File: src/rtl/cia_pkg.sv
// cia_pkg: shared CIA register types, SDR address and sequencer state encoding
package cia_pkg;
  typedef logic [3:0] reg4_t;
  typedef logic [7:0] reg8_t;
  localparam reg4_t SDR_ADDR = 4'hC;
  typedef enum logic {SEQ_IDLE, SEQ_ISSUE} seq_state_t;
endpackage

File: src/rtl/cia_seq_fifo.sv
// cia_seq_fifo: 8-bit synchronous FIFO, valid/ready on both sides, power-of-2 depth
module cia_seq_fifo
  import cia_pkg::*;
#(
  parameter int DEPTH = 4
) (
  input  logic       clk,
  input  logic       res_n,
  input  logic       in_valid,
  input  logic [7:0] in_data,
  output logic       in_ready,
  output logic       out_valid,
  output logic [7:0] out_data,
  input  logic       out_ready
);
  localparam int AW = $clog2(DEPTH);
  reg8_t mem [DEPTH];
  logic [AW-1:0] wp, rp;
  logic [AW:0] cnt;
  logic push, pop;
  assign in_ready = cnt != (AW+1)'(DEPTH);
  assign out_valid = cnt != '0;
  assign out_data = mem[rp];
  assign push = in_valid & in_ready;
  assign pop = out_ready & out_valid;
  always_ff @(posedge clk or negedge res_n) begin
    if (!res_n) begin
      wp <= '0;
      rp <= '0;
      cnt <= '0;
    end else begin
      wp <= wp + AW'(push);
      rp <= rp + AW'(pop);
      cnt <= cnt + (AW+1)'(push) - (AW+1)'(pop);
    end
  end
  always_ff @(posedge clk) begin
    if (push) mem[wp] <= in_data;
  end
endmodule

File: src/rtl/cia_sdr_sequencer.sv
// cia_sdr_sequencer: streams host bytes into SDR in free write slots; CPU always wins the port.
// Optional RX capture FIFO built when CIA_SEQ_RX_EN is defined.
module cia_sdr_sequencer
  import cia_pkg::*;
#(
  parameter int TXDEPTH = 4,
  parameter int RXDEPTH = 4
) (
  input  logic       clk,
  input  logic       res_n,
  input  logic       phi2_dn,
  input  logic       cpu_we,
  input  logic [3:0] cpu_addr,
  input  logic [7:0] cpu_data,
  input  logic       txmode,
  input  logic       sp_int,
  input  logic [7:0] sdr,
  output logic       we,
  output logic [3:0] addr,
  output logic [7:0] data,
  input  logic       tx_valid,
  input  logic [7:0] tx_data,
  output logic       tx_ready,
  output logic       rx_valid,
  output logic [7:0] rx_data,
  input  logic       rx_ready,
  output logic       busy,
  output logic [2:0] stat
);
  seq_state_t state, state_nx;
  logic [1:0] inflight, inflight_nx;
  logic txmode_prev, sp_int_prev, mode_chg, sp_edge;
  logic seq_wr, cpu_sdr_wr, inc, dec;
  logic tx_nempty, tx_unused, cpu_sdr_hit, rx_flag;
  reg8_t tx_head;
  reg4_t cpu_a;
  assign cpu_a = cpu_addr;
  assign mode_chg = txmode ^ txmode_prev;
  assign sp_edge = sp_int & ~sp_int_prev;
  assign seq_wr = (state == SEQ_ISSUE) & phi2_dn & ~cpu_we & txmode;
  assign cpu_sdr_wr = cpu_we & (cpu_a == SDR_ADDR) & txmode;
  assign inc = seq_wr | cpu_sdr_wr;
  assign dec = sp_edge & txmode;
  assign we = cpu_we | seq_wr;
  assign addr = seq_wr ? SDR_ADDR : cpu_a;
  assign data = seq_wr ? tx_head : cpu_data;
  assign busy = tx_nempty | (inflight != 2'd0);
  assign stat = {rx_flag, cpu_sdr_hit, tx_unused};
  cia_seq_fifo #(.DEPTH(TXDEPTH)) u_tx (
    .clk(clk), .res_n(res_n),
    .in_valid(tx_valid), .in_data(tx_data), .in_ready(tx_ready),
    .out_valid(tx_nempty), .out_data(tx_head), .out_ready(seq_wr)
  );
  always_comb begin
    inflight_nx = mode_chg ? 2'd0 :
                  (inc & ~dec) ? ((inflight == 2'd2) ? 2'd2 : inflight + 2'd1) :
                  (dec & ~inc & (inflight != 2'd0)) ? inflight - 2'd1 : inflight;
    state_nx = (mode_chg | ~txmode) ? SEQ_IDLE :
               (state == SEQ_IDLE) ? ((tx_nempty & (inflight < 2'd2)) ? SEQ_ISSUE : SEQ_IDLE) :
               (seq_wr ? SEQ_IDLE : SEQ_ISSUE);
  end
  always_ff @(posedge clk or negedge res_n) begin
    if (!res_n) begin
      state <= SEQ_IDLE;
      inflight <= 2'd0;
      txmode_prev <= 1'b0;
      sp_int_prev <= 1'b0;
      tx_unused <= 1'b0;
      cpu_sdr_hit <= 1'b0;
    end else begin
      state <= state_nx;
      inflight <= inflight_nx;
      txmode_prev <= txmode;
      sp_int_prev <= sp_int;
      tx_unused <= tx_unused | (dec & (inflight == 2'd0));
      cpu_sdr_hit <= cpu_sdr_hit | cpu_sdr_wr;
    end
  end
`ifdef CIA_SEQ_RX_EN
  logic rx_pend, rx_cap, rx_push, rx_in_ready;
  assign rx_push = rx_cap & ~mode_chg;
  cia_seq_fifo #(.DEPTH(RXDEPTH)) u_rx (
    .clk(clk), .res_n(res_n),
    .in_valid(rx_push), .in_data(sdr), .in_ready(rx_in_ready),
    .out_valid(rx_valid), .out_data(rx_data), .out_ready(rx_ready)
  );
  // SDR holds the received byte one clk after the phi2_dn that follows the shift-done edge
  always_ff @(posedge clk or negedge res_n) begin
    if (!res_n) begin
      rx_pend <= 1'b0;
      rx_cap <= 1'b0;
      rx_flag <= 1'b0;
    end else begin
      rx_pend <= ~mode_chg & ((rx_pend & ~phi2_dn) | (sp_edge & ~txmode));
      rx_cap <= ~mode_chg & rx_pend & phi2_dn;
      rx_flag <= rx_flag | (rx_push & ~rx_in_ready);
    end
  end
`else
  localparam int unused_rxdepth = RXDEPTH;
  logic unused_rx;
  assign unused_rx = ^{rx_ready, sdr};
  assign rx_valid = 1'b0;
  assign rx_data = 8'h00;
  assign rx_flag = 1'b0;
`endif
endmodule

File: config.mk
export PLATFORM = ihp-sg13g2
export DESIGN_NAME = cia_sdr_sequencer
export DESIGN_NICKNAME = d
export VERILOG_FILES = /design/src/rtl/cia_pkg.sv /design/src/rtl/cia_seq_fifo.sv /design/src/rtl/cia_sdr_sequencer.sv
export SDC_FILE = /design/constraint.sdc
export NUM_CORES = 1
export LEC_CHECK = 0
export BUFFER_PORTS_ARGS = -buffer_cell sg13g2_buf_2
export CORE_MARGIN = 17
export CORE_UTILIZATION = 53
export CTS_BUF_LIST = sg13g2_buf_16
export CTS_CLUSTER_SIZE = 6
export DETAILED_ROUTE_END_ITERATION = 6
export GPL_ROUTABILITY_DRIVEN = 0
export PLACE_DENSITY = 0.81
export SYNTH_ARGS = -nofsm -noshare
export SYNTH_HDL_FRONTEND = slang
export SYNTH_SLANG_ARGS = --single-unit
File: constraint.sdc
create_clock -name clk -period 1.4 [get_ports clk]
set_input_delay 0 -clock clk [delete_from_list [all_inputs] [get_ports clk]]
set_output_delay 0 -clock clk [all_outputs]
set_load 0.1 [all_outputs]
Yosys cells after proc, flatten, opt, wreduce, memory -nomap -nowiden
Memories as Yosys holds them, arrays and structs flattened.
Cells that the tools add are included.
{"block": "totals", "regBits": 14, "ram_bits": 32, "word_cells": 62, "mem_count": 1}
{"name": "u_tx.mem", "words": 4, "word_bits": 8, "read_ports": 1, "rd_ports_with_merged_regs": 0, "wr": 1, "line_no": "cia_seq_fifo.sv:17", "rtl": "reg8_t mem [DEPTH];"}
{"block": "op_classes", "n_addsub": 6, "order_cmp": 1, "n_eq_ne": 3, "muxes": 12, "bitwise_logic": 26, "n_reduce_logical": 4}
{"operator": "1-bit AND", "count": 14}
{"operator": "2-bit two-way mux", "count": 4}
{"operator": "8-bit two-way mux", "count": 1}
{"operator": "1-bit two-way mux", "count": 6}
{"operator": "1-bit OR", "count": 6}
{"operator": "3-bit nonzero test", "count": 2}
{"operator": "1-bit NOT", "count": 5}
{"operator": "2-bit by 1-bit adder with 2-bit output", "count": 2}
{"operator": "4-bit == test (second input constant)", "count": 1}
{"operator": "4-bit two-way mux", "count": 1}
{"operator": "3-bit by 1-bit adder with 3-bit output", "count": 1}
{"operator": "3-bit != test (second input constant)", "count": 1}
{"operator": "3-bit by 1-bit subtractor with 3-bit output", "count": 1}
{"operator": "2-bit by 1-bit adder with 2-bit output (second input constant)", "count": 1}
{"operator": "2-bit == test (second input constant)", "count": 1}
{"operator": "2-bit zero test", "count": 1}
{"operator": "2-bit less-than comparator (second input constant)", "count": 1}
{"operator": "2-bit nonzero test", "count": 1}
{"operator": "2-bit by 1-bit subtractor with 2-bit output (second input constant)", "count": 1}
{"operator": "1-bit bitwise XOR", "count": 1}

Longest topological paths before layout
Gate-level depths: netlist of the first run.
{"block": "logic_depth", "ltp_word": 10, "depth_mapped": 6}

Hierarchy
A second synthesis of the first run with hierarchy kept.
{"block": "unflattened", "hier_cells": 198, "area_unflattened_um2": 4354.5}
{"mod": "cia_seq_fifo", "instances": 1, "cells_each": 125, "area_per_inst_um2": 3313.1, "seq_area_each_um2": 1910.6}
{"mod": "cia_sdr_sequencer", "instances": 1, "cells_each": 73, "area_per_inst_um2": 1041.4, "seq_area_each_um2": 342.9}

Worst setup path before layout of the first run
OpenSTA, ideal clock, no wires.
{"block": "synth_path", "kind": "register -> register", "from": "register u_tx.cnt[0]", "to": "memory u_tx.mem[0][0] (netlist bit)", "setup_ns": 0.122, "arrival_ns": 0.909, "required_ns": 1.278, "path_slack_ns": 0.369, "path_stages_with_launch": 6, "path_buffers": 0, "path_cell_list": "dfrbpq_1 nor2_2 a21oi_2 inv_2 nor3_2 mux2_1"}
{"block": "synth_between", "elab_chain_len": 4}
{"element": "from (decl)", "line_no": "cia_seq_fifo.sv:19", "rtl": "logic [AW:0] cnt;"}
{"element": "from (signal assigned)", "line_no": "cia_seq_fifo.sv:34", "rtl": "cnt <= cnt + (AW+1)'(push) - (AW+1)'(pop);"}
{"element": "3-bit != test", "line_no": "cia_seq_fifo.sv:21", "rtl": "assign in_ready = cnt != (AW+1)'(DEPTH);"}
{"element": "1-bit AND", "line_no": "cia_seq_fifo.sv:24", "rtl": "assign push = in_valid & in_ready;"}
{"element": "1-bit two-way mux", "line_no": "cia_seq_fifo.sv:38", "rtl": "if (push) mem[wp] <= in_data;"}
{"element": "1-bit two-way mux (not written as such)", "line_no": "cia_seq_fifo.sv:38"}
{"element": "to (decl)", "line_no": "cia_seq_fifo.sv:17"}
Every way passes these cells.

Worst setup path in the final report of the first run
{"block": "layout_path", "from": "input port txmode", "to": "output port data[4]"}
{"block": "layout_between", "elab_chain_len": 2}
{"element": "from (decl)", "line_no": "cia_sdr_sequencer.sv:15", "rtl": "input logic txmode,"}
{"element": "1-bit AND", "line_no": "cia_sdr_sequencer.sv:40", "rtl": "assign seq_wr = (state == SEQ_ISSUE) & phi2_dn & ~cpu_we & txmode;"}
{"element": "8-bit two-way mux", "line_no": "cia_sdr_sequencer.sv:46", "rtl": "assign data = seq_wr ? tx_head : cpu_data;"}
{"element": "to (decl)", "line_no": "cia_sdr_sequencer.sv:20", "rtl": "output logic [7:0] data,"}
Every way passes these cells.

==> qor.txt, run 1 <==
Initial DRT Pass Iterations - 4
R2R Path End - u_tx.mem[3][1]$_DFFE_PP_
Register-to-register setup slack - 0.19 ns
Setup TNS - 0 ns
Ports - 63
Slew Limit Fails - 0
GRT overflow - 0
Post-synth top area cell - dfrbpq_1
Clock-pin slew on the worst setup and hold paths - 0.02 ns
Sw frac - 0.2224
Synth area leaders - dfrbpq_1 54%, mux2_1 18%, mux4_1 7.3%
Cell area after synthesis - 4164 um^2
Max stage delay cell, worst path - dlygate4sd3_1
Max-cap violations - 0
Cells after Synth - 188
Final setup fails - 0
TritonCTS clock tree - built
Hold EP - u_tx.mem[2][4]$_DFFE_PP_
Register area share after synthesis - 0.5412
Hold Crit Start - tx_data[4]
RSZ-0062 raised after global routing - no
Wire per inst - 23.78 um
Port Buffer Count - 43
#FFs+latches synth - 46
Root Buffer Master - buf_16
Max-fanout violation count - 0
Htree depth - 3
Final HPWL DP - 4944 um
Fmax - 0.7671 GHz
Layout Skew - 0.004165 ns
Tightest Pin Transition - 0.5190 ns
Endpoints failing hold - 0
Ant diodes - 0
Tapcells - 0
DRT iter0 DRCs - 47
Largest net degree at the start of global routing - 9
Initial antenna violation count - 0
Yosys cell types - 33
Status - finished, final reports clean
Reg-to-reg critical path startpoint - u_tx.cnt[1]$_DFF_PN0_
CP Cell Sequence - dlygate4sd3_1 > buf_2 > and4_2 > buf_1 > mux2_1 > buf_2
Most frequent CP cell - buf_2
FF-to-FF path depth - 4
Clock power share - 0.242
Post-synth top cells - 46 x dfrbpq_1, 41 x mux2_1, 14 x buf_1, 9 x nand2_1, 8 x mux4_1
PD cells - 1043 nW/um^2
Relative slew margins - 0.7930
Area delta synth->final - 25.75%
HP Class - in2reg
Drc violations - 0
Final net count - 311
Peak VDD IR - 9534 uV
Layout cell share with drive strength beyond 1 - 0.2182
Required time worst endpoint - 1.40 ns
Number of global-route vias before repair - 1,654
Synth Flop Type - dfrbpq_1
Num CTS Buffers - 9
Overall die width - 122.6 um
Clock tree buffer depth - 2
Hold path depth - 2
Core Rows - 22
Core ar. - 7345 um^2
Fin util - 0.7129
Postcts setup bufs - 0
Die Span Y - 122.6 um
Combinational Power Share - 0.241
Routed Antenna Nets - 0
Leakage - 174.2 nW
Final period utilization - 0.9312
First-pass GRT wire length - 10,500 um
Critical Path AT - 1.30 ns
Post-layout min period - 1.304 ns
Clk sinks - 46
Critical path class - in2out
Crit-path leading delay family - buffers and inverters
Global-route usage over all layers - 0.06323
Routed WL - 6539 um
Initial core utilization - 0.5669
Reg power frac - 0.518
Crit end category - primary output
Top-count cell post-synth - dfrbpq_1
Crit path max fanout - 8
Worst setup SP type - input port
Dpl cells - 262
Fin cells - 275
Psw - 1.214 mW
Vias post-DR - 1,462
Buffer and inverter count on the worst path - 4
Area share of the largest cell type after synthesis - 0.5412
Synth Warn # - 1
Clock Latency Late Sink - 0.16 ns
Drt via density - 5.316
Int Pwr - 4.245 mW
Die ar. - 15,040 um^2
Largest stage delay, worst path - 0.35 ns
Avg Cell Area, Syn - 22.15 um^2
cell type report:
type	count	area (um^2)
Clock buffer	9	408.2
Clock inverter	2	10.89
Fill cell	312	2108
Inverter	6	34.47
Multi-Input combinational cell	115	1711
Sequential cell	46	2253
Tie cell	42	304.8
Timing Repair Buffer	55	513.5
placed cells by master, fill, tap and decap left out, drive strengths merged, types with 7 or more instances in the layout:
master  netlist  layout
tiehi         1      32
dfrbpq       46      46
nor2          7       7
buf          19      62
inv           6       8
nand2         9       9
tielo         1      10
mux2         41      41
mux4          8       8
nor3          9       9
per-stage QoR:
stage,power [mW],hold slack (ns),setup slack (ns),instance area (um^2)
after global placement,4.129,0.09621,0.2106,4783
after CTS,5.499,0.04447,0.04761,5235
final,5.460,0.05205,0.09633,5236
after floorplan,3.881,0.03223,0.3694,4454
after detailed placement,4.162,0.09740,0.1853,4783
after global routing,5.679,0.04799,0.03662,5236
logic make-up after synthesis:
family,Yosys count,synth area share
AOI/OAI and AO/OA,13,0.03268
muxes,49,0.2519
other,2,0.003486
buffers and inverters,25,0.04488
and+or+nand+nor,47,0.1050
xor gates and xnor gates,6,0.02092
DFF,46,0.5412
power groups by stage:
stage,clock [mW],combinational [mW],sequential [mW]
after floorplan,0,1.15,2.73
after global placement,0,1.30,2.83
after detailed placement,0,1.31,2.85
after CTS,1.33,1.33,2.84
after global routing,1.38,1.42,2.88
final,1.32,1.31,2.83
metal layers:
metal | GRT usage | vias to the layer above | routed length [um]
Metal2 | 0.1671 | 614 | 3700
Metal4 | 0 | 0 | 90
Metal5 | 0 | - | 0
Metal1 | - | 830 | -
Metal3 | 0.09501 | 18 | 2748
registers in the layout (all words and copies together), names as in the netlist:
name         flops
state            1
u_tx.wp          2
inflight         2
sp_int_prev      1
cpu_sdr_hit      1
txmode_prev      1
u_tx.mem        32
tx_unused        1
u_tx.rp          2
u_tx.cnt         3
how the worst max path moves through the flow:
stage / from / endpoint / slack, ns / cells after the start
global placement: u_tx.cnt[1]$_DFF_PN0_ / u_tx.mem[2][5]$_DFFE_PP_ / 0.21 / 4
global route: txmode / data[4] / 0.04 / 6
detailed placement: u_tx.cnt[1]$_DFF_PN0_ / u_tx.mem[1][4]$_DFFE_PP_ / 0.19 / 6
floorplan: u_tx.cnt[0]$_DFF_PN0_ / u_tx.mem[0][0]$_DFFE_PP_ / 0.37 / 5
finish: txmode / data[4] / 0.1 / 6
CTS: txmode / data[4] / 0.05 / 6
repair_timing:
item	in CTS	in global routing
hold buffers	2	0
resized for setup	0	1
setup endpoints to repair	0	3
hold endpoints to repair	2	0
Power figures use the tool's default switching activity.
==> run 2, diff against run 1 <==
--- a/config.mk
+++ b/config.mk
@@ -6,7 +6,8 @@
 export NUM_CORES = 1
 export LEC_CHECK = 0
 export BUFFER_PORTS_ARGS = -buffer_cell sg13g2_buf_2
-export CORE_MARGIN = 17
+export CORE_ASPECT_RATIO = 0.75
+export CORE_MARGIN = 22
 export CORE_UTILIZATION = 53
 export CTS_BUF_LIST = sg13g2_buf_16
 export CTS_CLUSTER_SIZE = 6
==> qor.txt, run 2 (synthesis gave the netlist of run 1 again) <==
Peak VDD IR - 6178 uV (was 9534 uV)
TritonCTS clock tree - built (unchanged)
Number of global-route vias before repair - 1,615 (was 1,654)
Wire per inst - 24.71 um (was 23.78 um)
Int Pwr - 4.246 mW (was 4.245 mW)
Crit path max fanout - 8 (unchanged)
Endpoints failing hold - 0 (unchanged)
Psw - 1.219 mW (was 1.214 mW)
Most frequent cells in the layout - 46 x dfrbpq_1, 44 x buf_2, 41 x mux2_1, 32 x tiehi, 10 x tielo (unchanged)
Initial DRT Pass Iterations - 4 (unchanged)
Clock power share - 0.242 (about the same)
Crit-path leading delay family - simple AND/OR/NAND/NOR gates (was buffers and inverters)
Vias post-DR - 1,476 (was 1,462)
Biggest register - u_tx.mem (unchanged)
Final HPWL DP - 5290 um (was 4944 um)
Leakage - 197.4 nW (was 174.2 nW)
Critical Path AT - 1.31 ns (was 1.30 ns)
Layout cell share with drive strength beyond 1 - 0.2145 (was 0.2182)
Largest stage delay, worst path - 0.49 ns (was 0.35 ns)
Final net count - 311 (unchanged)
Largest net degree at the start of global routing - 9 (unchanged)
Global-route usage over all layers - 0.05561 (was 0.06323)
GRT overflow - 0 (unchanged)
Area delta synth->final - 25.71% (was 25.75%)
Fmax - 0.7911 GHz (was 0.7671 GHz)
Tapcells - 0 (unchanged)
Commonest non-fill, non-tap cell in the layout - dfrbpq_1 (unchanged)
Combinational Power Share - 0.242 (was 0.241)
Clk sinks - 46 (unchanged)
Relative slew margins - 0.7750 (was 0.7930)
Postcts setup bufs - 0 (unchanged)
FF-to-FF path depth - 4 (unchanged)
Drt via density - 5.367 (was 5.316)
Crit. path cell count - 4 (was 6)
Core Rows - 20 (was 22)
Required time worst endpoint - 1.44 ns (was 1.40 ns)
First-pass GRT wire length - 10,400 um (was 10,500 um)
Drc violations - 0 (unchanged)
Final setup fails - 0 (unchanged)
Layout Skew - 0.004046 ns (was 0.004165 ns)
Max stage delay cell, worst path - nand3b_1 (was dlygate4sd3_1)
Port Buffer Count - 43 (unchanged)
Clock-pin slew on the worst setup and hold paths - 0.02 ns (about the same)
Clock Latency Late Sink - 0.16 ns (about the same)
Max-cap violations - 0 (unchanged)
Top Registers - u_tx.mem: 32 flops, u_tx.cnt: 3 flops (unchanged)
Buffer and inverter count on the worst path - 0 (was 4)
Post-layout min period - 1.264 ns (was 1.304 ns)
Sw frac - 0.2231 (was 0.2224)
Num CTS Buffers - 9 (unchanged)
HP Class - in2reg (unchanged)
Routed Antenna Nets - 0 (unchanged)
Largest register FFs - 32 (unchanged)
CP Cell Sequence - nor2_2 > a21oi_2 > nand3b_1 > mux2_1 (was dlygate4sd3_1 > buf_2 > and4_2 > buf_1 > mux2_1 > buf_2)
Overall power - 5.465 mW (was 5.460 mW)
Worst setup SP type - flip-flop (was input port)
Status - finished, final reports clean (unchanged)
Tightest Pin Transition - 0.5642 ns (was 0.5190 ns)
Routed WL - 6794 um (was 6539 um)
Die Span Y - 120.8 um (was 122.6 um)
RSZ-0062 raised after global routing - no (unchanged)
Core ar. - 7729 um^2 (was 7345 um^2)
Htree depth - 3 (unchanged)
Initial antenna violation count - 0 (unchanged)
Ant diodes - 0 (unchanged)
Setup TNS - 0 ns (unchanged)
Ports - 63 (unchanged)
Initial core utilization - 0.5387 (was 0.5669)
DRT iter0 DRCs - 53 (was 47)
Reg power frac - 0.516 (was 0.518)
Slew Limit Fails - 0 (unchanged)
Hold path depth - 2 (unchanged)
Final period utilization - 0.9030 (was 0.9312)
Clock tree buffer depth - 2 (unchanged)
Die ar. - 17,670 um^2 (was 15,040 um^2)
Overall die width - 146.4 um (was 122.6 um)
PD cells - 1044 nW/um^2 (was 1043 nW/um^2)
Crit end category - flip-flop (was primary output)
Max-fanout violation count - 0 (unchanged)
Critical path class - reg2reg (was in2out)
Root Buffer Master - buf_16 (unchanged)
run 2: changes by cell type in the layout (fill, tap and decap cells not counted):
cell,delta
and4_1,+1
and4_2,-1
run 2: path summary, 6_finish.rpt:
path	slack [ns]	startpoint	endpoint
worst max-delay path	0.14	u_tx.cnt[1]$_DFF_PN0_	u_tx.mem[2][3]$_DFFE_PP_
worst min-delay path	0.05	tx_data[3]	u_tx.mem[3][3]$_DFFE_PP_
worst max register to register	0.14	u_tx.cnt[1]$_DFF_PN0_	u_tx.mem[2][3]$_DFFE_PP_
worst min register to register	0.28	tx_unused$_DFF_PN0_	tx_unused$_DFF_PN0_
max in group asynchronous	1.03	res_n	u_tx.cnt[0]$_DFF_PN0_
min in group asynchronous	0.08	res_n	inflight[0]$_DFFE_PN0P_
run 2: area by class of cell:
class                   count  area, um^2
inverters                   6       34.47
tie cells                  42       304.8
multi-input cells         115        1709
repair buffers             55       513.5
fillers                   342        2495
flip-flops and latches     46        2253
clock inverters             2       10.89
clock buffers               9       408.2
run 2: routing by layer:
layer	part of all wire	routed length, um	vias up	GRT usage
Metal5	0	0	-	0
Metal4	0.0074	50	0	0
Metal3	0.43	2923	12	0.08485
Metal2	0.56	3819	637	0.1465
Metal1	-	-	827	-
run 2: stage by stage:
stage	utilization	hold slack, ns	cells	area [um^2]	worst slack, ns
after global placement	0.6188	0.09696	262	4783	0.1559
after floorplan	-	0.03223	228	4454	0.3694
final	0.6772	0.05373	275	5235	0.1359
after global routing	0.6772	0.03145	275	5235	0.003439
after detailed placement	0.6188	0.09628	262	4783	0.1207
after CTS	0.6772	0.04425	275	5235	0.1100
run 2: power by group through the flow:
stage	Clock, mW	Sequential, mW	Combinational (mW)
detailed placement	0	2.84	1.33
CTS	1.34	2.83	1.34
finish	1.32	2.82	1.32
global placement	0	2.83	1.30
floorplan	0	2.73	1.15
global route	1.39	2.88	1.42
run 2: repair_timing:
action,CTS,global route
endpoints found under the hold margin,2,0
hold buffers,2,0
gates resized for setup,0,0
==> run 3, diff against run 2 <==
==> constraint.sdc (replaced) <==
create_clock -name clk -period 1.4 [get_ports clk]
set_input_delay 0.21 -clock clk [delete_from_list [all_inputs] [get_ports clk]]
set_output_delay 0.21 -clock clk [all_outputs]
set_load 0.1 [all_outputs]
==> qor.txt, run 3 (synthesis gave the netlist of run 1 again) <==
Pre-CTS setup slack - 0.05224 ns (was 0.1207 ns)
PD cells - 1012 nW/um^2 (was 1044 nW/um^2)
Top Registers - u_tx.mem: 32 flops, u_tx.cnt: 3 flops (unchanged)
Most frequent cells in the layout - 45 x dfrbpq_1, 41 x mux2_1, 39 x buf_2, 32 x tiehi, 17 x buf_16 (was 46 x dfrbpq_1, 44 x buf_2, 41 x mux2_1, 32 x tiehi, 10 x tielo)
Global-route usage over all layers - 0.05878 (was 0.05561)
TritonCTS clock tree - built (unchanged)
Clock tree buffer depth - 2 (unchanged)
Layout cell share with drive strength beyond 1 - 0.2355 (was 0.2145)
Die Span Y - 120.8 um (unchanged)
Ports - 63 (unchanged)
Metal3 Use GR - 0.09454 (was 0.08485)
Core ar. - 7729 um^2 (unchanged)
Tightest Pin Transition - 0.2660 ns (was 0.5642 ns)
Required time worst endpoint - 1.19 ns (was 1.44 ns)
Drt via density - 5.587 (was 5.367)
Number of global-route vias before repair - 1,680 (was 1,615)
GR Util Metal2 - 0.1481 (was 0.1465)
Endpoints failing hold - 0 (unchanged)
Worst setup SP type - flip-flop (unchanged)
Sw frac - 0.2281 (was 0.2231)
Max-cap violations - 0 (unchanged)
Die ar. - 17,670 um^2 (unchanged)
Commonest non-fill, non-tap cell in the layout - dfrbpq_1 (unchanged)
Status - finished, final reports clean (unchanged)
Routing usage on Metal4 - 0 (unchanged)
RSZ-0062 raised after global routing - no (unchanged)
Port Buffer Count - 43 (unchanged)
Crit-path leading delay family - buffers and inverters (was simple AND/OR/NAND/NOR gates)
Biggest register - u_tx.mem (unchanged)
DRT iter0 DRCs - 61 (was 53)
Leakage - 189.9 nW (was 197.4 nW)
Int Pwr - 4.324 mW (was 4.246 mW)
Relative slew margins - 0.8939 (was 0.7750)
Wire per inst - 26.40 um (was 24.71 um)
Tapcells - 0 (unchanged)
Critical Path AT - 1.08 ns (was 1.31 ns)
Setup TNS - 0 ns (unchanged)
Filler Cell Count - 314 (was 342)
Reg power frac - 0.505 (was 0.516)
Buffer and inverter count on the worst path - 2 (was 0)
Clock Latency Late Sink - 0.16 ns (about the same)
Clk sinks - 46 (unchanged)
Largest stage delay, worst path - 0.24 ns (was 0.49 ns)
Clock power share - 0.237 (was 0.242)
Slew Limit Fails - 0 (unchanged)
Routed Antenna Nets - 0 (unchanged)
GRT overflow - 0 (unchanged)
GRT Max-Usage Layer - Metal2 (unchanged)
Max stage delay cell, worst path - mux2_1 (was nand3b_1)
Final worst setup slack - 0.1132 ns (was 0.1359 ns)
Num CTS Buffers - 9 (unchanged)
Peak VDD IR - 6714 uV (was 6178 uV)
Vias post-DR - 1,542 (was 1,476)
Psw - 1.278 mW (was 1.219 mW)
Cts hold-fix bufs - 0 (was 2)
Largest register FFs - 32 (unchanged)
Overall die width - 146.4 um (unchanged)
Htree depth - 3 (unchanged)
Combinational Power Share - 0.258 (was 0.242)
Largest net degree at the start of global routing - 9 (unchanged)
Crit end category - primary output (was flip-flop)
Ant diodes - 0 (unchanged)
Drc violations - 0 (unchanged)
Root Buffer Master - buf_16 (unchanged)
Layout Skew - 0.002087 ns (was 0.004046 ns)
Final net count - 312 (was 311)
Post-layout min period - 1.287 ns (was 1.264 ns)
Final period utilization - 0.9191 (was 0.9030)
Clock-pin slew on the worst setup and hold paths - 0.02 ns (about the same)
Fmax - 0.7771 GHz (was 0.7911 GHz)
Final setup fails - 0 (unchanged)
Initial core utilization - 0.5387 (unchanged)
Core Rows - 20 (unchanged)
Routed WL - 7286 um (was 6794 um)
HP Class - in2reg (unchanged)
Final HPWL DP - 5498 um (was 5290 um)
CP Cell Sequence - and4_1 > buf_1 > mux2_1 > buf_16 (was nor2_2 > a21oi_2 > nand3b_1 > mux2_1)
Max-fanout violation count - 0 (unchanged)
Initial DRT Pass Iterations - 4 (unchanged)
First-pass GRT wire length - 11,230 um (was 10,400 um)
Crit path max fanout - 7 (was 8)
Critical path class - reg2out (was reg2reg)
Initial antenna violation count - 0 (unchanged)
Area delta synth->final - 32.94% (was 25.71%)
-- run 3: changes by cell type in the layout (fill, tap and decap cells not counted), sizes merged --
cell	change
dlygate4sd3	-2
buf	+3
-- run 3: final cells by class --
cell class / count / area (um^2) / area share
clock buffers: 9 / 408.2 / 0.07375
clock inverters: 2 / 10.89 / 0.001967
inverters: 6 / 34.47 / 0.006227
multi-input cells: 115 / 1709 / 0.3088
flip-flops and latches: 46 / 2255 / 0.4074
tie cells: 42 / 304.8 / 0.05506
repair buffers: 56 / 812.9 / 0.1468
-- run 3: final timing paths --
check | startpoint | endpoint | slack (ns) | depth (start not counted)
min in group asynchronous | res_n | inflight[1]$_DFFE_PN0P_ | 0.29 | 1
worst min-delay path | sp_int | sp_int_prev$_DFF_PN0_ | 0.15 | 1
worst max-delay path | state$_DFF_PN0_ | data[4] | 0.11 | 4
max in group asynchronous | res_n | u_tx.cnt[1]$_DFF_PN0_ | 0.82 | 2
worst min register to register | tx_unused$_DFF_PN0_ | tx_unused$_DFF_PN0_ | 0.30 | 1
worst max register to register | u_tx.cnt[1]$_DFF_PN0_ | u_tx.mem[1][5]$_DFFE_PP_ | 0.24 | 5
-- run 3: stage by stage --
stage                     hold slack (ns)  std cells  total power [mW]  cell area (um^2)    util
after floorplan                    0.2422        228             3.881              4454       -
after CTS                          0.1334        274             5.611              5505  0.7122
final                              0.1468        276             5.602              5536  0.7162
after global routing               0.1234        276             5.807              5536  0.7162
after global placement             0.2731        263             4.211              5086  0.6580
after detailed placement           0.2922        263             4.253              5086  0.6580
-- run 3: timing repair --
action	4_1_cts	5_1_grt
setup endpoints to repair	0	20
setup buffers	0	2
gates resized for setup	0	1
-- run 3: power groups by stage --
stage / sequential, mW / combinational (mW) / clock [mW]
floorplan: 2.73 / 1.15 / 0
global placement: 2.82 / 1.39 / 0
detailed placement: 2.83 / 1.42 / 0
CTS: 2.84 / 1.44 / 1.34
global route: 2.88 / 1.54 / 1.39
finish: 2.83 / 1.45 / 1.33
-- run 3: routing by layer --
| layer | routed length (um) | vias up |
|---|---|---|
| Metal5 | 0 | - |
| Metal4 | 80 | 0 |
| Metal2 | 4069 | 685 |
| Metal3 | 3135 | 28 |
| Metal1 | - | 829 |
